This run uses the ASAP7 PDK with modified .lib files. The gates' delay, capacitance and power values were changed, so the results differ from those of the original ASAP7. The other PDK files (.lef, .gds, wire RC) are unchanged.

===== src/rtl/pipe_ctrl_pkg.sv =====
// Shared types and defaults for the pipeline sequencing controller.
package pipe_ctrl_pkg;

  typedef enum logic [1:0] {
    RUN       = 2'd0,
    MEM_WAIT  = 2'd1,
    TRAP_SAVE = 2'd2,
    TRAP_JUMP = 2'd3
  } pipe_state_e;

  localparam int unsigned MEM_TIMEOUT_DEF = 16;

endpackage


===== src/rtl/pipe_ctrl_if.sv =====
// Stage-2 / CSR / Fetch handshake bundle around pipe_ctrl.
// master = datapath side driving events, slave = the controller.
interface pipe_ctrl_if #(parameter int unsigned CNT_W = 32);
  logic             br_taken_i;
  logic             jump_i;
  logic             mem_req_i;
  logic             mem_ack_i;
  logic             irq_i;
  logic             irq_en_i;
  logic             mret_i;
  logic             PC_sel;
  logic             flush;
  logic             stall;
  logic             epc_taken;
  logic             trap_enter_o;
  logic             mem_err_o;
  logic [CNT_W-1:0] stall_cnt_o;

  modport master (
    output br_taken_i, jump_i, mem_req_i, mem_ack_i, irq_i, irq_en_i, mret_i,
    input  PC_sel, flush, stall, epc_taken, trap_enter_o, mem_err_o, stall_cnt_o
  );

  modport slave (
    input  br_taken_i, jump_i, mem_req_i, mem_ack_i, irq_i, irq_en_i, mret_i,
    output PC_sel, flush, stall, epc_taken, trap_enter_o, mem_err_o, stall_cnt_o
  );
endinterface


===== src/rtl/pipe_ctrl_mem_wait_timer.sv =====
// Data-memory wait timer: counts stalled wait cycles and flags expiry.
module mem_wait_timer
  import pipe_ctrl_pkg::*;
#(
  parameter int unsigned MEM_TIMEOUT = MEM_TIMEOUT_DEF
) (
  input  logic clk,
  input  logic rst,
  input  logic start,
  input  logic run,
  output logic expired
);
  localparam int unsigned W = $clog2(MEM_TIMEOUT) + 1;

  logic [W-1:0] cnt;

  // The request cycle counts as wait cycle 0, so the count seen in the
  // k-th stall cycle is k and expiry lands on cycle MEM_TIMEOUT-1.
  always_ff @(posedge clk) begin
    if (rst)        cnt <= '0;
    else if (start) cnt <= W'(1);
    else if (run)   cnt <= cnt + W'(1);
    else            cnt <= '0;
  end

  assign expired = (cnt == W'(MEM_TIMEOUT - 1));
endmodule


===== src/rtl/pipe_ctrl.sv =====
// Pipeline sequencing controller: redirect, memory stall, irq entry, mret.
// Optional bus-error timeout on memory waits under `MEM_TIMEOUT_EN.
module pipe_ctrl
  import pipe_ctrl_pkg::*;
#(
  parameter int unsigned MEM_TIMEOUT = MEM_TIMEOUT_DEF,
  parameter int unsigned CNT_W       = 32
) (
  input  logic        clk,
  input  logic        rst,
  pipe_ctrl_if.slave  bus
);
  pipe_state_e      state, state_nxt;
  logic             pc_sel, flush, stall, epc_taken, trap_enter, mem_err;
  logic             expired;
  logic [CNT_W-1:0] stall_cnt;

`ifdef MEM_TIMEOUT_EN
  mem_wait_timer #(.MEM_TIMEOUT(MEM_TIMEOUT)) u_timer (
    .clk     (clk),
    .rst     (rst),
    .start   (state == RUN && stall),
    .run     (state == MEM_WAIT && stall),
    .expired (expired)
  );
`else
  logic unused_timeout;
  assign unused_timeout = |MEM_TIMEOUT;
  assign expired        = 1'b0;
`endif

  // Outputs are decoded from state and live inputs: redirects must act in
  // the same cycle stage 2 resolves them.
  always_comb begin
    state_nxt  = state;
    pc_sel     = 1'b0;
    flush      = 1'b0;
    stall      = 1'b0;
    epc_taken  = 1'b0;
    trap_enter = 1'b0;
    mem_err    = 1'b0;
    if (!rst) begin
      unique case (state)
        RUN: begin
          if (bus.mem_req_i) begin
            if (!bus.mem_ack_i) begin
              stall     = 1'b1;
              state_nxt = MEM_WAIT;
            end
          end else if (bus.br_taken_i || bus.jump_i) begin
            pc_sel = 1'b1;
            flush  = 1'b1;
          end else if (bus.mret_i) begin
            epc_taken = 1'b1;
            flush     = 1'b1;
          end else if (bus.irq_i && bus.irq_en_i) begin
            stall      = 1'b1;
            trap_enter = 1'b1;
            state_nxt  = TRAP_SAVE;
          end
        end
        MEM_WAIT: begin
          if (bus.mem_ack_i) begin
            state_nxt = RUN;
          end else if (expired) begin
            mem_err   = 1'b1;
            flush     = 1'b1;
            state_nxt = RUN;
          end else begin
            stall = 1'b1;
          end
        end
        TRAP_SAVE: begin
          stall     = 1'b1;
          state_nxt = TRAP_JUMP;
        end
        TRAP_JUMP: begin
          epc_taken = 1'b1;
          flush     = 1'b1;
          state_nxt = RUN;
        end
        default: state_nxt = RUN;
      endcase
    end
  end

  always_ff @(posedge clk) begin
    if (rst) begin
      state     <= RUN;
      stall_cnt <= '0;
    end else begin
      state <= state_nxt;
      if (stall) stall_cnt <= stall_cnt + CNT_W'(1);
    end
  end

  assign bus.PC_sel       = pc_sel;
  assign bus.flush        = flush;
  assign bus.stall        = stall;
  assign bus.epc_taken    = epc_taken;
  assign bus.trap_enter_o = trap_enter;
  assign bus.mem_err_o    = mem_err;
  assign bus.stall_cnt_o  = stall_cnt;
endmodule


===== src/flat_wrapper.sv =====
// flat-port wrapper written by rule: the top's interface ports become plain ports
module pipe_ctrl_flat import pipe_ctrl_pkg::*;
#(
  parameter int unsigned MEM_TIMEOUT = MEM_TIMEOUT_DEF,
  parameter int unsigned CNT_W       = 32
)
  (clk, rst, bus_br_taken_i, bus_jump_i, bus_mem_req_i, bus_mem_ack_i, bus_irq_i, bus_irq_en_i, bus_mret_i, bus_PC_sel, bus_flush, bus_stall, bus_epc_taken, bus_trap_enter_o, bus_mem_err_o, bus_stall_cnt_o);
  pipe_ctrl_if #(.CNT_W(CNT_W)) bus_i ();
  input  logic clk;
  input  logic rst;
  input wire logic [$bits(bus_i.br_taken_i)-1:0] bus_br_taken_i;
  input wire logic [$bits(bus_i.jump_i)-1:0] bus_jump_i;
  input wire logic [$bits(bus_i.mem_req_i)-1:0] bus_mem_req_i;
  input wire logic [$bits(bus_i.mem_ack_i)-1:0] bus_mem_ack_i;
  input wire logic [$bits(bus_i.irq_i)-1:0] bus_irq_i;
  input wire logic [$bits(bus_i.irq_en_i)-1:0] bus_irq_en_i;
  input wire logic [$bits(bus_i.mret_i)-1:0] bus_mret_i;
  output wire logic [$bits(bus_i.PC_sel)-1:0] bus_PC_sel;
  output wire logic [$bits(bus_i.flush)-1:0] bus_flush;
  output wire logic [$bits(bus_i.stall)-1:0] bus_stall;
  output wire logic [$bits(bus_i.epc_taken)-1:0] bus_epc_taken;
  output wire logic [$bits(bus_i.trap_enter_o)-1:0] bus_trap_enter_o;
  output wire logic [$bits(bus_i.mem_err_o)-1:0] bus_mem_err_o;
  output wire logic [$bits(bus_i.stall_cnt_o)-1:0] bus_stall_cnt_o;
  assign bus_i.br_taken_i = bus_br_taken_i;
  assign bus_i.jump_i = bus_jump_i;
  assign bus_i.mem_req_i = bus_mem_req_i;
  assign bus_i.mem_ack_i = bus_mem_ack_i;
  assign bus_i.irq_i = bus_irq_i;
  assign bus_i.irq_en_i = bus_irq_en_i;
  assign bus_i.mret_i = bus_mret_i;
  assign bus_PC_sel = bus_i.PC_sel;
  assign bus_flush = bus_i.flush;
  assign bus_stall = bus_i.stall;
  assign bus_epc_taken = bus_i.epc_taken;
  assign bus_trap_enter_o = bus_i.trap_enter_o;
  assign bus_mem_err_o = bus_i.mem_err_o;
  assign bus_stall_cnt_o = bus_i.stall_cnt_o;
  pipe_ctrl #(.MEM_TIMEOUT(MEM_TIMEOUT), .CNT_W(CNT_W)) u_core (.clk(clk), .rst(rst), .bus(bus_i));
endmodule

===== config.mk =====
export PLATFORM = asap7
export DESIGN_NAME = pipe_ctrl_flat
export DESIGN_NICKNAME = d
export VERILOG_FILES = /design/src/rtl/pipe_ctrl_pkg.sv /design/src/rtl/pipe_ctrl_if.sv /design/src/rtl/pipe_ctrl_mem_wait_timer.sv /design/src/rtl/pipe_ctrl.sv /design/src/flat_wrapper.sv
export SDC_FILE = /design/constraint.sdc
export NUM_CORES = 1
export LEC_CHECK = 0
export ABC_AREA = 1
export BUFFER_PORTS_ARGS = -buffer_cell BUFx4_ASAP7_75t_R
export CORE_MARGIN = 1.2
export CORE_UTILIZATION = 30
export CORNER = WC
export DETAILED_ROUTE_END_ITERATION = 10
export GPL_ROUTABILITY_DRIVEN = 0
export MAX_ROUTING_LAYER = M5
export PLACE_DENSITY = 0.58
export SYNTH_ARGS = -nofsm -noshare
export SYNTH_HDL_FRONTEND = slang
export SYNTH_SLANG_ARGS = --single-unit
export WC_NLDM_LIB_FILES = /design/modified/asap7sc7p5t_AO_RVT_SS_nldm_211120.lib /design/modified/asap7sc7p5t_INVBUF_RVT_SS_nldm_220122.lib /design/modified/asap7sc7p5t_OA_RVT_SS_nldm_211120.lib /design/modified/asap7sc7p5t_SIMPLE_RVT_SS_nldm_211120.lib /design/modified/asap7sc7p5t_SEQ_RVT_SS_nldm_220123.lib

===== constraint.sdc =====
# times in ps, capacitances in fF
create_clock -name clk -period 887 [get_ports clk]
set_input_delay 177.4 -clock clk [delete_from_list [all_inputs] [get_ports clk]]
set_output_delay 177.4 -clock clk [all_outputs]
set_load 2 [all_outputs]

===== asap7_excerpts/config.mk =====
# Excerpt of asap7/config.mk
# The design's config.mk overrides what is set with ?=.
export DONT_USE_CELLS          = *x1p*_ASAP7* *xp*_ASAP7*
export DONT_USE_CELLS          += SDF* ICG*
export IO_PLACER_H             ?= M4
export IO_PLACER_V             ?= M5
export PLACE_DENSITY ?= 0.60
export MIN_ROUTING_LAYER       ?= M2
export MIN_CLK_ROUTING_LAYER   ?= M4
export MAX_ROUTING_LAYER       ?= M7

===== asap7_excerpts/tech.lef =====
# Excerpt of asap7/lef/asap7_tech_1x_201209.lef
LAYER M1
  TYPE ROUTING ;
  DIRECTION VERTICAL ;
  PITCH 0.036 ;
  WIDTH 0.018 ;
END M1
LAYER M2
  TYPE ROUTING ;
  DIRECTION HORIZONTAL ;
  WIDTH 0.018 ;
  PITCH 0.045 0.036 ;
END M2
LAYER M3
  TYPE ROUTING ;
  DIRECTION VERTICAL ;
  PITCH 0.036 ;
  WIDTH 0.018 ;
END M3
LAYER M4
  TYPE ROUTING ;
  DIRECTION HORIZONTAL ;
  PITCH 0.048 ;
  WIDTH 0.024 ;
END M4
LAYER M5
  TYPE ROUTING ;
  DIRECTION VERTICAL ;
  PITCH 0.048 ;
  WIDTH 0.024 ;
END M5
LAYER M6
  TYPE ROUTING ;
  DIRECTION HORIZONTAL ;
  PITCH 0.064 ;
  WIDTH 0.032 ;
END M6
LAYER M7
  TYPE ROUTING ;
  DIRECTION VERTICAL ;
  PITCH 0.064 ;
  WIDTH 0.032 ;
  TYPE ROUTING ;
  DIRECTION VERTICAL ;
END M7
# Excerpt of asap7/lef/asap7sc7p5t_28_R_1x_220121a.lef
SITE asap7sc7p5t
  CLASS CORE ;
  SIZE 0.054 BY 0.270 ;
END asap7sc7p5t

===== asap7_excerpts/setRC.tcl =====
# Excerpt of asap7/setRC.tcl
# kohm/um and fF/um, for estimates until the routed wires are extracted.
set_layer_rc -layer M2 -resistance 4.62311E-02 -capacitance 1.84542E-01
set_layer_rc -layer M3 -resistance 3.63251E-02 -capacitance 1.53955E-01
set_layer_rc -layer M4 -resistance 2.03083E-02 -capacitance 1.89434E-01
set_layer_rc -layer M5 -resistance 1.93005E-02 -capacitance 1.71593E-01
set_layer_rc -layer M6 -resistance 1.18619E-02 -capacitance 1.76146E-01
set_layer_rc -layer M7 -resistance 1.25311E-02 -capacitance 1.47030E-01
set_wire_rc -signal -resistance 3.23151E-02 -capacitance 1.73323E-01
set_wire_rc -clock -resistance 5.13971E-02 -capacitance 1.44549E-01

===== asap7_excerpts/modified/cells.lib =====
/* Modified .lib (not the original ASAP7 values) */
/* Excerpt of the modified library that the flow read. It holds, for a selection of cell families,
   the type with the most instances after synthesis (run 1). Some cells of the worst setup path
   after synthesis (run 1) are included. Delay tables are given for some arcs of that path, cut to
   the rows and columns near its slews and loads. Where several tables fit an arc's edges, the
   slowest sets its delay; tables that set no delay on this path are left out. Further tables are
   examples, with their first few index points only. All files have the units and conditions of the
   first. Everything else is left out. */
/* /design/modified/asap7sc7p5t_AO_RVT_SS_nldm_211120.lib (modified) */
library (asap7sc7p5t_AO_RVT_SS_nldm_211120) {
  delay_model : table_lookup;
  capacitive_load_unit (1,ff);
  leakage_power_unit : "1pW";
  time_unit : "1ps";
  voltage_unit : "1V";
  nom_voltage : 0.63;
  lu_table_template (delay_template_7x7_x1) {
    variable_1 : input_net_transition;
    variable_2 : total_output_net_capacitance;
  }
  cell (AO21x1_ASAP7_75t_R) {
    area : 0.08748;
    leakage_power () {
      value : 1499.84;
    }
    pin (Y) {
      direction : output;
      function : "(A1 * A2) + (B)";
      timing () {
        related_pin : "A1";
        timing_sense : positive_unate;
        timing_type : combinational;
        cell_rise (delay_template_7x7_x1) {
          index_1 ("5, 10, 20");
          index_2 ("0.72, 1.44, 2.88");
          values ( \
            "42.4376, 51.468, 68.1056", \
            "44.6093, 53.6451, 70.2802", \
            "48.8095, 57.7863, 74.427" \
          );
        }
      }
    }
    pin (A1) {
      direction : input;
      capacitance : 0.473346;
      rise_capacitance : 0.473346;
      fall_capacitance : 0.466495;
    }
    pin (A2) {
      direction : input;
      capacitance : 0.485992;
      rise_capacitance : 0.485773;
      fall_capacitance : 0.485992;
    }
    pin (B) {
      direction : input;
      capacitance : 0.48681;
      rise_capacitance : 0.483314;
      fall_capacitance : 0.48681;
    }
  }
}
/* /design/modified/asap7sc7p5t_INVBUF_RVT_SS_nldm_220122.lib (modified) */
library (asap7sc7p5t_INVBUF_RVT_SS_nldm_211120) {
  lu_table_template (delay_template_7x7_x1) {
    variable_1 : input_net_transition;
    variable_2 : total_output_net_capacitance;
  }
  cell (BUFx2_ASAP7_75t_R) {
    area : 0.0729;
    leakage_power () {
      value : 1395.57;
    }
    pin (Y) {
      direction : output;
      function : "A";
    }
    pin (A) {
      direction : input;
      capacitance : 0.52676;
      rise_capacitance : 0.52676;
      fall_capacitance : 0.52663;
    }
  }
  cell (BUFx6f_ASAP7_75t_R) {
    area : 0.1458;
    pin (Y) {
      direction : output;
      function : "A";
      timing () {
        related_pin : "A";
        timing_sense : positive_unate;
        timing_type : combinational;
        cell_rise (delay_template_7x7_x1) {
          index_1 ("40, 80, 160");
          index_2 ("2.88, 5.76, 11.52");
          values ( \
            "33.9865, 37.8681, 44.898", \
            "43.6417, 47.7256, 54.8554", \
            "57.2539, 61.6703, 69.0163" \
          );
        }
      }
    }
    pin (A) {
      direction : input;
      capacitance : 1.16401;
      rise_capacitance : 1.16401;
      fall_capacitance : 1.16274;
    }
  }
  cell (INVx1_ASAP7_75t_R) {
    area : 0.04374;
    leakage_power () {
      value : 792.017;
    }
    pin (Y) {
      direction : output;
      function : "!A";
    }
    pin (A) {
      direction : input;
      capacitance : 0.613492;
      rise_capacitance : 0.613492;
      fall_capacitance : 0.612799;
    }
  }
  cell (INVx4_ASAP7_75t_R) {
    area : 0.08748;
    pin (Y) {
      direction : output;
      function : "!A";
      timing () {
        related_pin : "A";
        timing_sense : negative_unate;
        timing_type : combinational;
        cell_fall (delay_template_7x7_x1) {
          index_1 ("40, 80, 160, 320");
          index_2 ("2.88, 5.76");
          values ( \
            "25.424, 34.02", \
            "34.2901, 46.2527", \
            "46.1164, 62.735", \
            "61.7218, 85.3346" \
          );
        }
      }
    }
    pin (A) {
      direction : input;
      capacitance : 2.3012;
      rise_capacitance : 2.3012;
      fall_capacitance : 2.29917;
    }
  }
}
/* /design/modified/asap7sc7p5t_OA_RVT_SS_nldm_211120.lib (modified) */
library (asap7sc7p5t_OA_RVT_SS_nldm_211120) {
  lu_table_template (delay_template_7x7_x1) {
    variable_1 : input_net_transition;
    variable_2 : total_output_net_capacitance;
  }
  cell (OAI21x1_ASAP7_75t_R) {
    area : 0.11664;
    leakage_power () {
      value : 2386.51;
    }
    pin (Y) {
      direction : output;
      function : "(!A1 * !A2) + (!B)";
      timing () {
        related_pin : "B";
        timing_sense : negative_unate;
        timing_type : combinational;
        when : "(!A1 * A2)";
        cell_rise (delay_template_7x7_x1) {
          index_1 ("40, 80");
          index_2 ("2.88, 5.76");
          values ( \
            "39.3425, 53.2836", \
            "52.94, 72.2411" \
          );
        }
      }
    }
    pin (A1) {
      direction : input;
      capacitance : 0.945981;
      rise_capacitance : 0.945981;
      fall_capacitance : 0.937002;
    }
    pin (A2) {
      direction : input;
      capacitance : 0.804418;
      rise_capacitance : 0.804418;
      fall_capacitance : 0.802699;
    }
    pin (B) {
      direction : input;
      capacitance : 1.07416;
      rise_capacitance : 1.07331;
      fall_capacitance : 1.07416;
    }
  }
}
/* /design/modified/asap7sc7p5t_SIMPLE_RVT_SS_nldm_211120.lib (modified) */
library (asap7sc7p5t_SIMPLE_RVT_SS_nldm_211120) {
  lu_table_template (delay_template_7x7_x1) {
    variable_1 : input_net_transition;
    variable_2 : total_output_net_capacitance;
  }
  power_lut_template (power_template_7x7_x1) {
    variable_1 : input_transition_time;
    variable_2 : total_output_net_capacitance;
  }
  cell (AND2x2_ASAP7_75t_R) {
    area : 0.08748;
    leakage_power () {
      value : 2755.32;
    }
    pin (Y) {
      direction : output;
      function : "(A * B)";
      timing () {
        related_pin : "A";
        timing_sense : positive_unate;
        timing_type : combinational;
        cell_rise (delay_template_7x7_x1) {
          index_1 ("5, 10");
          index_2 ("1.44, 2.88, 5.76");
          values ( \
            "43.914, 52.7192, 68.2279", \
            "46.1269, 54.9278, 70.4473" \
          );
        }
      }
    }
    pin (A) {
      direction : input;
      capacitance : 0.331147;
      rise_capacitance : 0.331147;
      fall_capacitance : 0.323494;
    }
    pin (B) {
      direction : input;
      capacitance : 0.362887;
      rise_capacitance : 0.362517;
      fall_capacitance : 0.362887;
    }
  }
  cell (NAND2x1_ASAP7_75t_R) {
    area : 0.08748;
    leakage_power () {
      value : 1336.07;
    }
    pin (Y) {
      direction : output;
      function : "(!A) + (!B)";
      internal_power () {
        related_pin : "B";
        rise_power (power_template_7x7_x1) {
          index_1 ("5, 10, 20");
          index_2 ("0.72, 1.44, 2.88");
          values ( \
            "0.117674, 0.121355, 0.124032", \
            "0.112841, 0.11745, 0.120642", \
            "0.109088, 0.111574, 0.116228" \
          );
        }
      }
    }
    pin (A) {
      direction : input;
      capacitance : 0.897152;
      rise_capacitance : 0.897152;
      fall_capacitance : 0.865647;
    }
    pin (B) {
      direction : input;
      capacitance : 0.896711;
      rise_capacitance : 0.896621;
      fall_capacitance : 0.896711;
    }
  }
  cell (NAND2x2_ASAP7_75t_R) {
    area : 0.1458;
    pin (Y) {
      direction : output;
      function : "(!A) + (!B)";
      timing () {
        related_pin : "A";
        timing_sense : negative_unate;
        timing_type : combinational;
        cell_rise (delay_template_7x7_x1) {
          index_1 ("80, 160");
          index_2 ("1.44, 2.88, 5.76");
          values ( \
            "50.9797, 61.6936, 79.1436", \
            "69.3472, 83.9411, 107.661" \
          );
        }
      }
    }
    pin (A) {
      direction : input;
      capacitance : 1.73748;
      rise_capacitance : 1.73748;
      fall_capacitance : 1.67842;
    }
    pin (B) {
      direction : input;
      capacitance : 1.85362;
      rise_capacitance : 1.85362;
      fall_capacitance : 1.85138;
    }
  }
  cell (NOR2x1_ASAP7_75t_R) {
    area : 0.08748;
    leakage_power () {
      value : 1217.28;
    }
    pin (Y) {
      direction : output;
      function : "(!A * !B)";
      internal_power () {
        related_pin : "B";
        rise_power (power_template_7x7_x1) {
          index_1 ("5, 10, 20");
          index_2 ("0.72, 1.44, 2.88");
          values ( \
            "0.096694, 0.0981013, 0.098874", \
            "0.0941015, 0.0957895, 0.0972016", \
            "0.0920101, 0.0933833, 0.0954914" \
          );
        }
      }
    }
    pin (A) {
      direction : input;
      capacitance : 0.921401;
      rise_capacitance : 0.89483;
      fall_capacitance : 0.921401;
    }
    pin (B) {
      direction : input;
      capacitance : 0.936541;
      rise_capacitance : 0.936541;
      fall_capacitance : 0.934852;
    }
  }
  cell (NOR2x2_ASAP7_75t_R) {
    area : 0.1458;
    pin (Y) {
      direction : output;
      function : "(!A * !B)";
      timing () {
        related_pin : "B";
        timing_sense : negative_unate;
        timing_type : combinational;
        cell_fall (delay_template_7x7_x1) {
          index_1 ("20, 40, 80");
          index_2 ("2.88, 5.76");
          values ( \
            "25.0573, 34.2574", \
            "33.5277, 43.988", \
            "45.618, 60.0664" \
          );
        }
      }
    }
    pin (A) {
      direction : input;
      capacitance : 1.77393;
      rise_capacitance : 1.72337;
      fall_capacitance : 1.77393;
    }
    pin (B) {
      direction : input;
      capacitance : 1.88868;
      rise_capacitance : 1.88868;
      fall_capacitance : 1.88621;
    }
  }
  cell (OR2x2_ASAP7_75t_R) {
    area : 0.08748;
    leakage_power () {
      value : 1762.37;
    }
    pin (Y) {
      direction : output;
      function : "(A) + (B)";
      timing () {
        related_pin : "A";
        timing_sense : positive_unate;
        timing_type : combinational;
        cell_rise (delay_template_7x7_x1) {
          index_1 ("5, 10, 20");
          index_2 ("1.44, 2.88, 5.76");
          values ( \
            "45.8531, 55.1801, 72.0611", \
            "49.1631, 58.4813, 75.4154", \
            "55.4349, 64.729, 81.6224" \
          );
        }
      }
    }
    pin (A) {
      direction : input;
      capacitance : 0.350045;
      rise_capacitance : 0.343836;
      fall_capacitance : 0.350045;
    }
    pin (B) {
      direction : input;
      capacitance : 0.360248;
      rise_capacitance : 0.360248;
      fall_capacitance : 0.359503;
    }
  }
  cell (TIELOx1_ASAP7_75t_R) {
    area : 0.04374;
    leakage_power () {
      value : 1.8412;
    }
    pin (L) {
      direction : output;
      function : "0";
    }
  }
  cell (XOR2x2_ASAP7_75t_R) {
    area : 0.16038;
    leakage_power () {
      value : 4213.16;
    }
    pin (Y) {
      direction : output;
      function : "(A * !B) + (!A * B)";
      timing () {
        related_pin : "A";
        timing_sense : positive_unate;
        timing_type : combinational;
        when : "!B";
        cell_rise (delay_template_7x7_x1) {
          index_1 ("5, 10, 20");
          index_2 ("1.44, 2.88, 5.76");
          values ( \
            "36.6082, 43.3746, 55.0331", \
            "38.2224, 44.9743, 56.6246", \
            "41.0031, 47.7548, 59.3864" \
          );
        }
      }
    }
    pin (A) {
      direction : input;
      capacitance : 0.762529;
      rise_capacitance : 0.705156;
      fall_capacitance : 0.762529;
    }
    pin (B) {
      direction : input;
      capacitance : 0.81104;
      rise_capacitance : 0.81104;
      fall_capacitance : 0.803837;
    }
  }
}
/* /design/modified/asap7sc7p5t_SEQ_RVT_SS_nldm_220123.lib (modified) */
library (asap7sc7p5t_SEQ_RVT_SS_nldm_220123) {
  lu_table_template (delay_template_7x7) {
    variable_1 : input_net_transition;
    variable_2 : total_output_net_capacitance;
  }
  power_lut_template (passive_power_template_7x1) {
    variable_1 : input_transition_time;
  }
  cell (DFFHQNx1_ASAP7_75t_R) {
    area : 0.2916;
    leakage_power () {
      value : 3242.69;
    }
    pin (QN) {
      direction : output;
      function : "IQN";
      timing () {
        related_pin : "CLK";
        timing_sense : non_unate;
        timing_type : rising_edge;
        cell_fall (delay_template_7x7) {
          index_1 ("5, 10, 20");
          index_2 ("2.88, 5.76");
          values ( \
            "131.881, 159.679", \
            "134.541, 162.346", \
            "139.81, 167.627" \
          );
        }
      }
    }
    pin (CLK) {
      direction : input;
      capacitance : 0.375176;
      rise_capacitance : 0.375116;
      fall_capacitance : 0.375176;
      internal_power () {
        when : "(!D * !QN)";
        fall_power (passive_power_template_7x1) {
          index_1 ("5, 10, 20");
          values ( \
            "0.406172, 0.404279, 0.400592" \
          );
        }
      }
    }
    pin (D) {
      direction : input;
      capacitance : 0.44077;
      rise_capacitance : 0.44077;
      fall_capacitance : 0.435672;
    }
    ff (IQN,IQNN) {
      clocked_on : "CLK";
      next_state : "!D";
    }
  }
}

# results with the modified .lib
# Use of the excerpt's cells after synthesis (run 1)
[synth_cells_by_type] cell_type="NOR2x1" count=76 area_um2=6.648
[synth_cells_by_type] cell_type="INVx1" count=50 area_um2=2.187
[synth_cells_by_type] cell_type="NAND2x1" count=44 area_um2=3.849
[synth_cells_by_type] cell_type="DFFHQNx1" count=34 area_um2=9.914
[synth_cells_by_type] cell_type="OAI21x1" count=25 area_um2=2.916
[synth_cells_by_type] cell_type="AND2x2" count=10 area_um2=0.875
[synth_cells_by_type] cell_type="NAND2x2" count=9 area_um2=1.312
[synth_cells_by_type] cell_type="BUFx2" count=9 area_um2=0.656
[synth_cells_by_type] cell_type="NOR2x2" count=7 area_um2=1.021
[synth_cells_by_type] cell_type="XOR2x2" count=3 area_um2=0.481
[synth_cells_by_type] cell_type="BUFx6f" count=3 area_um2=0.437
[synth_cells_by_type] cell_type="AO21x1" count=3 area_um2=0.262
[synth_cells_by_type] cell_type="INVx4" count=1 area_um2=0.087
[synth_cells_by_type] cell_type="OR2x2" count=1 area_um2=0.087
[synth_cells_by_type] cell_type="TIELOx1" count=1 area_um2=0.044
[synth_cells_by_type] cell_type="other types (10)" count=63 area_um2=8.311
[synth_cells_by_type] cell_type="total" count=339 area_um2=39.089

# Slew, load and delay along the worst setup path after synthesis (run 1)
# Ideal clock, no wire load.
[synth_launch] path_type="reg2out" launch_clock_arrival_ps=0.0
[synth_path_arcs] cell_type="DFFHQNx1" pins="CLK -> QN" edge_in_out="rise -> fall" input_slew_ps=0.0 load_fF=5.40 arc_delay_ps=153.6
[synth_path_arcs] cell_type="NAND2x2" pins="A -> Y" edge_in_out="fall -> rise" input_slew_ps=114.4 load_fF=1.89 arc_delay_ps=62.7
[synth_path_arcs] cell_type="NOR2x2" pins="B -> Y" edge_in_out="rise -> fall" input_slew_ps=68.4 load_fF=4.06 arc_delay_ps=47.6
[synth_path_arcs] cell_type="OAI21x1" pins="B -> Y" edge_in_out="fall -> rise" input_slew_ps=48.3 load_fF=4.42 arc_delay_ps=50.2
[synth_path_arcs] cell_type="INVx4" pins="A -> Y" edge_in_out="rise -> fall" input_slew_ps=106.7 load_fF=2.69 arc_delay_ps=37.3
[synth_path_arcs] cell_type="NOR2x2" pins="B -> Y" edge_in_out="fall -> rise" input_slew_ps=42.1 load_fF=9.35 arc_delay_ps=63.6
[synth_path_arcs] cell_type="BUFx6f" pins="A -> Y" edge_in_out="rise -> rise" input_slew_ps=100.1 load_fF=8.54 arc_delay_ps=54.7
[synth_path_end] arrival_ps=469.7 required_time_ps=709.6 path_slack_ps=239.9

# results with the modified .lib
==> results of run 1 <==
[area by class of cell]
| class | count | area share (%) |
|---|---|---|
| multi-input combinational | 235 | 55.4 |
| sequential | 34 | 21.6 |
| timing repair buffer | 48 | 10.5 |
| inverter | 57 | 5.75 |
| tap | 82 | 5.21 |
| clock buffer | 7 | 1.43 |
| tie | 1 | 0.0953 |
[cell usage in the layout (no fill, tap or decap)]
cell      count
NOR2x1       76
BUFx4        50
INVx1        49
NAND2x1      44
DFFHQNx1     34
NOR3x1       28
OAI21x1      25
OA21x2       11
AND2x2       10
NAND2x2       9
NOR2x2        7
INVx2         7
NAND3x1       6
AND3x1        5
BUFx2         4
AO21x1        3
XOR2x2        3
OA211x2       2
AOI21x1       2
INVx4         1
OR2x2         1
AND4x1        1
AO31x2        1
AND2x4        1
TIELOx1       1
BUFx3         1
[per-stage QoR]
step	cell area (um2)	power, W	setup slack [ps]	hold slack [ps]
after floorplan	39.1	0.0000436	240	144
after global placement	45.2	0.0000453	136	152
after detailed placement	45.2	0.0000454	135	153
after CTS	45.9	0.0000638	58.1	132
after global routing	45.9	0.0000656	30.8	131
final	45.9	0.0000632	62.7	133
[cells by family after synthesis]
family	share of synthesized area, %
compound gates	12.8
xor+xnor	1.23
buf+inv	9.51
flops	25.4
other cells	0.112
simple gates	51.0
[state kept, by name, summed over array words and instances (netlist names)]
signal	cells
u_core.bus.stall_cnt_o	32
u_core.state	2
[critical path: stages, from the launching register on]
cell and delay [ps]:
DFFHQNx1 173, NAND2x2 65, NOR2x2 50, OAI21x1 55, INVx4 39, NOR2x2 95
BUFx4 83
[worst paths after layout]
kind	startpoint	endpoint	slack [ps]	depth (start not counted)
worst max register to register	u_core.state[1]	u_core.bus.stall_cnt_o[21]	167	9
worst min register to register	u_core.bus.stall_cnt_o[31]	u_core.bus.stall_cnt_o[31]	155	2
worst min-delay path	rst	u_core.bus.stall_cnt_o[18]	133	2
worst max-delay path	u_core.state[1]	bus_stall	63	6
[power by group]
group	internal, W	total (W)	switching, W
combinational	0.00000324	0.0000104	0.00000668
sequential	0.0000327	0.0000337	0.000000884
clock	0.00000792	0.0000191	0.0000112
[layer usage]
metal  GRT usage (%)  part of all wire [%]
M2              11.8                    45
M3              9.65                    47
M4              1.60                   5.5
M5              1.56                   2.9
M6                 -                     0
M7                 -                     0
==> metrics.txt, run 1 <==
ANT nets after route=0; relative slew slack=around two fifths; Yosys top cell area share=between 20% and 30%; Clock Latency Late Sink=83 ps; final slew viol count=0; Post-synth ARST share=0%; register area share after synthesis=between 20% and 30%; DR WL/cell=approximately 1.6 um; first-pass GRT wire length=1250 um; CTS tree=built; clk buf depth=2; Final period util=about 93%; post-layout util=~37%; Top FF cell, synth=DFFHQNx1; postcts setup bufs=0; number of top-level pins=47; row cnt=41; area leader, netlist=DFFHQNx1; non-filler cells in the finished layout=about 460; Post-DP HPWL=roughly 620 um; M4 routed WL=approximately 41 um; Routed M3 length=about 350 um; CP Data Arrival Time=647 ps; worst endpoint required time=~710 ps; Max VDD drop=between 400 and 500 uV; Final min period=824 ps; count of cells resized by post-cts repair=0; Cell Count Post-Placement=roughly 460; Synth Area per Inst=between 0.1 and 0.15 um2; Initial Utilization=31.1%; M2 Routed Length=roughly 340 um; TritonCTS buffer count=5; DR vias=approximately 2600; vias in the first global route=roughly 2600; Crit Path Max Fanout=15; die height=~14 um; Net Count, Synth=348; htree depth=2; crit end category=primary output; Final Hold Fails=0; Sequential Area=just under 10 um2; Hold WC Path Type=input pin to flip-flop; Die ar.=roughly 190 um2; clk root buf=BUFx4; multi-input logic area=between 20 and 30 um2; GRT Total Usage=about 6.6%; Synth Cell Area=between 30 and 40 um2; layout cell share with drive strength beyond 1=about 28%; Die X-Extent=approximately 14 um; Power per Cell Area=1380 nW/um2; Setup TNS=0 ps; Synth top cells by count=76 x NOR2x1, 50 x INVx1, 44 x NAND2x1; Yosys warnings=1; grt ovf=0; Leak=approximately 550 nW; top-count cell post-synth=NOR2x1; worst-margin pin slew=approximately 190 ps; Cells after Synth=between 300 and 400; Antenna Cells=0; area delta synth->final=17.4%; clock-pin slew on the worst setup and hold paths=32 ps; fill count=about 640; port buffer count=between 40 and 50; #FFs+latches synth=34; detailed-route DRC error count=0; RSZ-0062 raised after global routing=false; Post-Route WL=748 um; DR iter-0 viols=33; Crit Path Class=flip-flop to primary output; Setup-failing EPs final=0; CTS Hold Bufs=0; CORE AREA=~130 um2; outcome=complete, no violations; vias per cell=~5.6; First-pass DRT Iterations=4; ranking of synthesized cells by area=DFFHQNx1 25%, NOR2x1 17%, NOR3x1 11%, NAND2x1 9.8%, OAI21x1 7.5%; fmax=around 1.2 GHz; Max Cap Viol=0; Distinct cells, synth=25; Worst Skew=between 3 and 4 ps; clock sink total=34; fin nets=between 300 and 400; Worst Setup Start Kind=flip-flop; pin count of the biggest net entering global routing=19
No activity file was read; power rests on OpenSTA's default activity.
==> inputs of run 2 (changes only) <==
--- a/config.mk
+++ b/config.mk
@@ -16,5 +16,7 @@
 export PLACE_DENSITY = 0.58
 export SYNTH_ARGS = -nofsm -noshare
 export SYNTH_HDL_FRONTEND = slang
+export SYNTH_HIERARCHICAL = 1
+export SYNTH_MINIMUM_KEEP_SIZE = 0
 export SYNTH_SLANG_ARGS = --single-unit
 export WC_NLDM_LIB_FILES = /design/modified/asap7sc7p5t_AO_RVT_SS_nldm_211120.lib /design/modified/asap7sc7p5t_INVBUF_RVT_SS_nldm_220122.lib /design/modified/asap7sc7p5t_OA_RVT_SS_nldm_211120.lib /design/modified/asap7sc7p5t_SIMPLE_RVT_SS_nldm_211120.lib /design/modified/asap7sc7p5t_SEQ_RVT_SS_nldm_220123.lib
# results with the modified .lib
==> metrics.txt, run 2 <==
first-pass GRT wire length=1260 um (was 1250 um); Die X-Extent=13.7 um (was 13.8 um); fill count=681 (was 641); Post-synth ARST share=0% (unchanged); area delta synth->final=18.1% (was 17.4%); Hold Slack=147 ps (was 133 ps); #FFs+latches synth=34 (unchanged); Routed M3 length=339 um (was 348 um); worst endpoint required time=710 ps (about the same); total design power=0.0000625 W (was 0.0000632 W); Setup TNS=0 ps (unchanged); critical path cell sequence=NAND2x1, NOR2x1, AND2x2, AO21x1, BUFx4 (was NAND2x2, NOR2x2, OAI21x1, INVx4, NOR2x2, BUFx4); Net Count, Synth=372 (was 348); commonest non-fill, non-tap cells in the layout=84 x NOR2x1, 66 x INVx1, 63 x NAND2x1 (was 76 x NOR2x1, 50 x BUFx4, 49 x INVx1); worst-margin pin slew=210 ps (was 192 ps); Final period util=87.3% (was 92.9%); Crit Path Max Fanout=4 (was 15); HP Start=u_core/bus.stall_cnt_o[1] (was rst); clock sink total=34 (unchanged); Power per Cell Area=1370 nW/um2 (was 1380 nW/um2); vias in the first global route=2689 (was 2593); grt ovf=0 (unchanged); Crit Path Class=flip-flop to primary output (unchanged); detailed-route DRC error count=0 (unchanged); Antenna Cells=0 (unchanged); Worst Setup Start Kind=flip-flop (unchanged); layout cell share with drive strength beyond 1=22.9% (was 28.3%); fin nets=416 (was 391); ranking of synthesized cells by area=DFFHQNx1 26%, NOR2x1 19%, NAND2x1 14%, OAI21x1 11%, INVx1 7.5% (was DFFHQNx1 25%, NOR2x1 17%, NOR3x1 11%, NAND2x1 9.8%, OAI21x1 7.5%); Leak=603 nW (was 548 nW); Post-DP HPWL=619 um (was 620 um); ANT nets after route=0 (unchanged); clk buf depth=2 (unchanged); TritonCTS buffer count=5 (unchanged); Yosys top cell area share=25.7% (was 25.4%); pin count of the biggest net entering global routing=27 (was 19); Final min period=775 ps (was 824 ps); count of cells resized by post-cts repair=0 (unchanged); fin area=45.5 um2 (was 45.9 um2); htree depth=2 (unchanged); CP peak stage delay=157 ps (was 173 ps); number of top-level pins=47 (unchanged); most common cell after layout, fill and taps aside=NOR2x1 (unchanged); Post-Route WL=750 um (was 748 um); post-layout util=36.4% (was 36.6%); die height=13.7 um (was 13.8 um); Max Cap Viol=0 (unchanged); Top FF cell, synth=DFFHQNx1 (unchanged); CP endpoint=bus_flush (was bus_stall); Synth Area per Inst=0.106 um2 (was 0.115 um2); Distinct cells, synth=22 (was 25); final slew viol count=0 (unchanged); top-count cell post-synth=NOR2x1 (unchanged); relative slew slack=34.5% (was 40.0%); R2R Setup Slk=211 ps (was 167 ps); Hold WC Path Type=flip-flop to flip-flop (was input pin to flip-flop); DR vias=2646 (was 2621); Worst Skew=5.10 ps (was 3.82 ps); Largest register FFs=32 (unchanged); Yosys warnings=33 (was 1); slowest CP cell=DFFHQNx1 (unchanged); crit end category=primary output (unchanged); Clock Latency Late Sink=83 ps (about the same); Reg2Reg Depth=7 (was 9); M2 Routed Length=338 um (was 336 um); Placed Instance Area=44.8 um2 (was 45.2 um2); clk root buf=BUFx4 (unchanged); register area share after synthesis=25.7% (was 25.4%); CP Depth=5 (was 6); Crit. Startpoint=u_core/state[1] (was u_core.state[1]); Final Hold Fails=0 (unchanged); CP Data Arrival Time=597 ps (was 647 ps); Initial Utilization=30.8% (was 31.1%); outcome=complete, no violations (unchanged); clock-pin slew on the worst setup and hold paths=30 ps (was 32 ps); CORE AREA=125 um2 (was 126 um2); buffer and inverter count on the worst path=1 (was 2); Setup-failing EPs final=0 (unchanged); worst r2r src=u_core/state[1] (was u_core.state[1]); CP top delay family=simple AND/OR/NAND/NOR gates (unchanged); Die ar.=189 um2 (was 191 um2); Synth Cell Area=38.5 um2 (was 39.1 um2); CTS tree=built (unchanged); M4 routed WL=48 um (was 41 um); port buffer count=45 (unchanged); DR iter-0 viols=34 (was 33); Cells after Synth=363 (was 339); Max VDD drop=732 uV (was 402 uV); CTS Hold Bufs=0 (unchanged); area leader, netlist=DFFHQNx1 (unchanged); fmax=1.29 GHz (was 1.21 GHz); First-pass DRT Iterations=2 (was 4); FF-to-FF End=u_core/bus.stall_cnt_o[9] (was u_core.bus.stall_cnt_o[21]); GRT Total Usage=6.64% (was 6.58%); vias per cell=5.41 (was 5.65); DR WL/cell=1.53 um (was 1.61 um); Synth top cells by count=84 x NOR2x1, 66 x INVx1, 63 x NAND2x1 (was 76 x NOR2x1, 50 x INVx1, 44 x NAND2x1); postcts setup bufs=0 (unchanged); row cnt=41 (unchanged); RSZ-0062 raised after global routing=false (unchanged)
run 2: stage by stage:
step           cells  worst slack [ps]
2_1_floorplan    363               180
5_1_grt          489              84.3
3_5_place_dp     482               159
6_report         489               112
3_3_place_gp     482               168
4_1_cts          489               110
run 2: layout make-up:
class                           count  area (um2)  area share (%)
Clock buffer                        7       0.656            1.44
Inverter                           71        3.18            6.99
Multi-Input combinational cell    244        24.3            53.5
Sequential cell                    34        9.91            21.8
Tap cell                           82        2.39            5.26
Tie cell                            1      0.0437          0.0962
Timing Repair Buffer               50        4.96            10.9
run 2: cell families (layout without fill, tap and decap cells):
logic type	after synthesis	in the layout	synth area share [%]
other	1	1	0.114
flip-flops	34	34	25.7
buffers and inverters	84	128	10.9
AO/OA/AOI/OAI	51	51	15.1
XOR/XNOR	9	9	3.75
AND/OR/NAND/NOR	184	184	44.4
run 2: power by group:
part,leakage [nW],total [W],internal (W),switching [W]
clock,7.50,0.0000187,0.00000792,0.0000108
sequential,88.2,0.0000331,0.0000326,0.000000485
combinational,507,0.0000106,0.00000326,0.00000687
run 2: per-layer routing:
metal  global-route usage (%)  up-vias  part of all wire (%)
M4                       2.03       26                   6.4
M7                          -        -                     0
M2                       11.6     1378                    45
M3                       9.87       82                    45
M5                       1.39        0                   3.1
M1                          -     1160                     -
M6                          -        0                     0
run 2: how the worst min path moves through the flow:
stage | to | slack [ps] | cells after the start
2_1_floorplan | u_core/bus.stall_cnt_o[1] | 141 | 1
3_3_place_gp | u_core/bus.stall_cnt_o[1] | 145 | 1
3_5_place_dp | u_core/bus.stall_cnt_o[1] | 147 | 1
4_1_cts | u_core/bus.stall_cnt_o[1] | 148 | 1
5_1_grt | u_core/bus.stall_cnt_o[1] | 157 | 1
6_report | u_core/bus.stall_cnt_o[1] | 147 | 1
==> inputs of run 3 (changes only) <==
--- a/config.mk
+++ b/config.mk
@@ -7,6 +7,7 @@
 export LEC_CHECK = 0
 export ABC_AREA = 1
 export BUFFER_PORTS_ARGS = -buffer_cell BUFx4_ASAP7_75t_R
+export CORE_ASPECT_RATIO = 1.4
 export CORE_MARGIN = 1.2
 export CORE_UTILIZATION = 30
 export CORNER = WC
@@ -14,6 +15,7 @@
 export GPL_ROUTABILITY_DRIVEN = 0
 export MAX_ROUTING_LAYER = M5
 export PLACE_DENSITY = 0.58
+export SLEW_MARGIN = 20
 export SYNTH_ARGS = -nofsm -noshare
 export SYNTH_HDL_FRONTEND = slang
 export SYNTH_HIERARCHICAL = 1
# results with the modified .lib
==> metrics.txt, run 3 (synthesized netlist as in run 2, its figures left out) <==
count of cells resized by post-cts repair=0 (unchanged); CP Data Arrival Time=600 ps (was 597 ps); RSZ-0062 raised after global routing=false (unchanged); Setup TNS=0 ps (unchanged); htree depth=2 (unchanged); Setup-failing EPs final=0 (unchanged); Die ar.=189 um2 (about the same); Antenna Cells=0 (unchanged); area delta synth->final=19.4% (was 18.1%); Reg2Reg Depth=7 (unchanged); CTS tree=built (unchanged); clk buf depth=2 (unchanged); number of top-level pins=47 (unchanged); detailed-route DRC error count=0 (unchanged); Final min period=777 ps (was 775 ps); DR iter-0 viols=24 (was 34); relative slew slack=39.7% (was 34.5%); CORE AREA=126 um2 (was 125 um2); Leak=604 nW (was 603 nW); commonest non-fill, non-tap cells in the layout=84 x NOR2x1, 65 x INVx1, 63 x NAND2x1 (was 84 x NOR2x1, 66 x INVx1, 63 x NAND2x1); Cell Count Post-Placement=498 (was 482); Clock Latency Late Sink=81 ps (was 83 ps); Max Cap Viol=0 (unchanged); worst r2r src=u_core/state[1] (unchanged); vias per cell=5.24 (was 5.41); non-filler cells in the finished layout=504 (was 489); die height=15.8 um (was 13.7 um); worst hold endpoint=u_core/bus.stall_cnt_o[1] (unchanged); pin count of the biggest net entering global routing=27 (unchanged); fmax=1.29 GHz (about the same); ANT nets after route=0 (unchanged); Largest register FFs=32 (unchanged); outcome=complete, no violations (unchanged); Post-Route WL=754 um (was 750 um); fill count=677 (was 681); Routed M3 length=418 um (was 339 um); Die X-Extent=12.0 um (was 13.7 um); M2 Routed Length=269 um (was 338 um); vias in the first global route=2737 (was 2689); fin nets=416 (unchanged); post-layout util=36.6% (was 36.4%); most common cell after layout, fill and taps aside=NOR2x1 (unchanged); first-pass GRT wire length=1250 um (was 1260 um); Worst Setup Start Kind=flip-flop (unchanged); worst-margin pin slew=193 ps (was 210 ps); Worst Hold Depth=1 (unchanged); grt ovf=0 (unchanged); TritonCTS buffer count=5 (unchanged); Post-DP HPWL=640 um (was 619 um); Initial Utilization=30.6% (was 30.8%); HP Start=u_core/bus.stall_cnt_o[1] (unchanged); clock sink total=34 (unchanged); DR WL/cell=1.50 um (was 1.53 um); postcts setup bufs=0 (unchanged); M4 routed WL=29 um (was 48 um); worst endpoint required time=710 ps (about the same); DR vias=2641 (was 2646); Final Hold Fails=0 (unchanged); Power per Cell Area=1380 nW/um2 (was 1370 nW/um2); final slew viol count=0 (unchanged); Crit Path Max Fanout=4 (unchanged); port buffer count=45 (unchanged); Final period util=87.6% (was 87.3%); FF-to-FF End=u_core/bus.stall_cnt_o[10] (was u_core/bus.stall_cnt_o[9]); Hold WC Path Type=flip-flop to flip-flop (unchanged); clk root buf=BUFx4 (unchanged); clock-pin slew on the worst setup and hold paths=31 ps (was 30 ps); CTS Hold Bufs=0 (unchanged); First-pass DRT Iterations=2 (unchanged); Max VDD drop=551 uV (was 732 uV); R2R Setup Slk=203 ps (was 211 ps); layout cell share with drive strength beyond 1=22.9% (about the same); total design power=0.0000633 W (was 0.0000625 W); crit end category=primary output (unchanged); GRT Total Usage=6.62% (was 6.64%); row cnt=49 (was 41); Crit Path Class=flip-flop to primary output (unchanged); Worst Skew=4.08 ps (was 5.10 ps)
[run 3: how the worst max path moves through the flow]
| stage | from | endpoint | slack, ps | cells past startpoint |
|---|---|---|---|---|
| 2_1_floorplan | bus_irq_i | bus_stall | 180 | 6 |
| 3_3_place_gp | bus_mem_ack_i | u_core/bus.stall_cnt_o[10] | 170 | 9 |
| 3_5_place_dp | bus_mem_ack_i | u_core/bus.stall_cnt_o[10] | 162 | 9 |
| 4_1_cts | u_core/state[1] | bus_flush | 108 | 5 |
| 5_1_grt | u_core/state[1] | bus_flush | 82 | 5 |
| 6_report | u_core/state[1] | bus_flush | 110 | 5 |
[run 3: worst max-delay path, cell delays in order, from the launching register on]
cell,delay (ps)
DFFHQNx1,159
NAND2x1,101
NOR2x1,67
AND2x2,78
AO21x1,63
BUFx4,49
[run 3: final cells by class]
type	count	area, um2	area share (%)
Multi-Input combinational cell	244	24.3	52.9
Sequential cell	34	9.91	21.6
Timing Repair Buffer	50	4.96	10.8
Inverter	71	3.19	6.94
Tap cell	98	2.86	6.21
Clock buffer	6	0.685	1.49
Tie cell	1	0.0437	0.0951
[run 3: metrics by stage]
| step | instance area, um2 | setup slack [ps] | hold WS, ps |
|---|---|---|---|
| 6_report | 46.0 | 110 | 145 |
| 5_1_grt | 46.0 | 82.0 | 154 |
| 4_1_cts | 46.0 | 108 | 148 |
| 3_5_place_dp | 45.3 | 162 | 147 |
| 3_3_place_gp | 45.3 | 170 | 146 |
| 2_1_floorplan | 38.5 | 180 | 141 |
[run 3: routing by layer]
layer | vias up | share of wire, % | track usage, %
M7 | - | 0 | -
M2 | 1361 | 36 | 9.42
M3 | 86 | 55 | 11.8
M5 | 0 | 4.8 | 2.04
M1 | 1159 | - | -
M6 | 0 | 0 | -
M4 | 35 | 3.8 | 1.15
[run 3: power by group]
part           total [W]  switching, W  internal [W]
sequential     0.0000331   0.000000493     0.0000326
combinational  0.0000106    0.00000679    0.00000326
clock          0.0000196     0.0000106    0.00000894
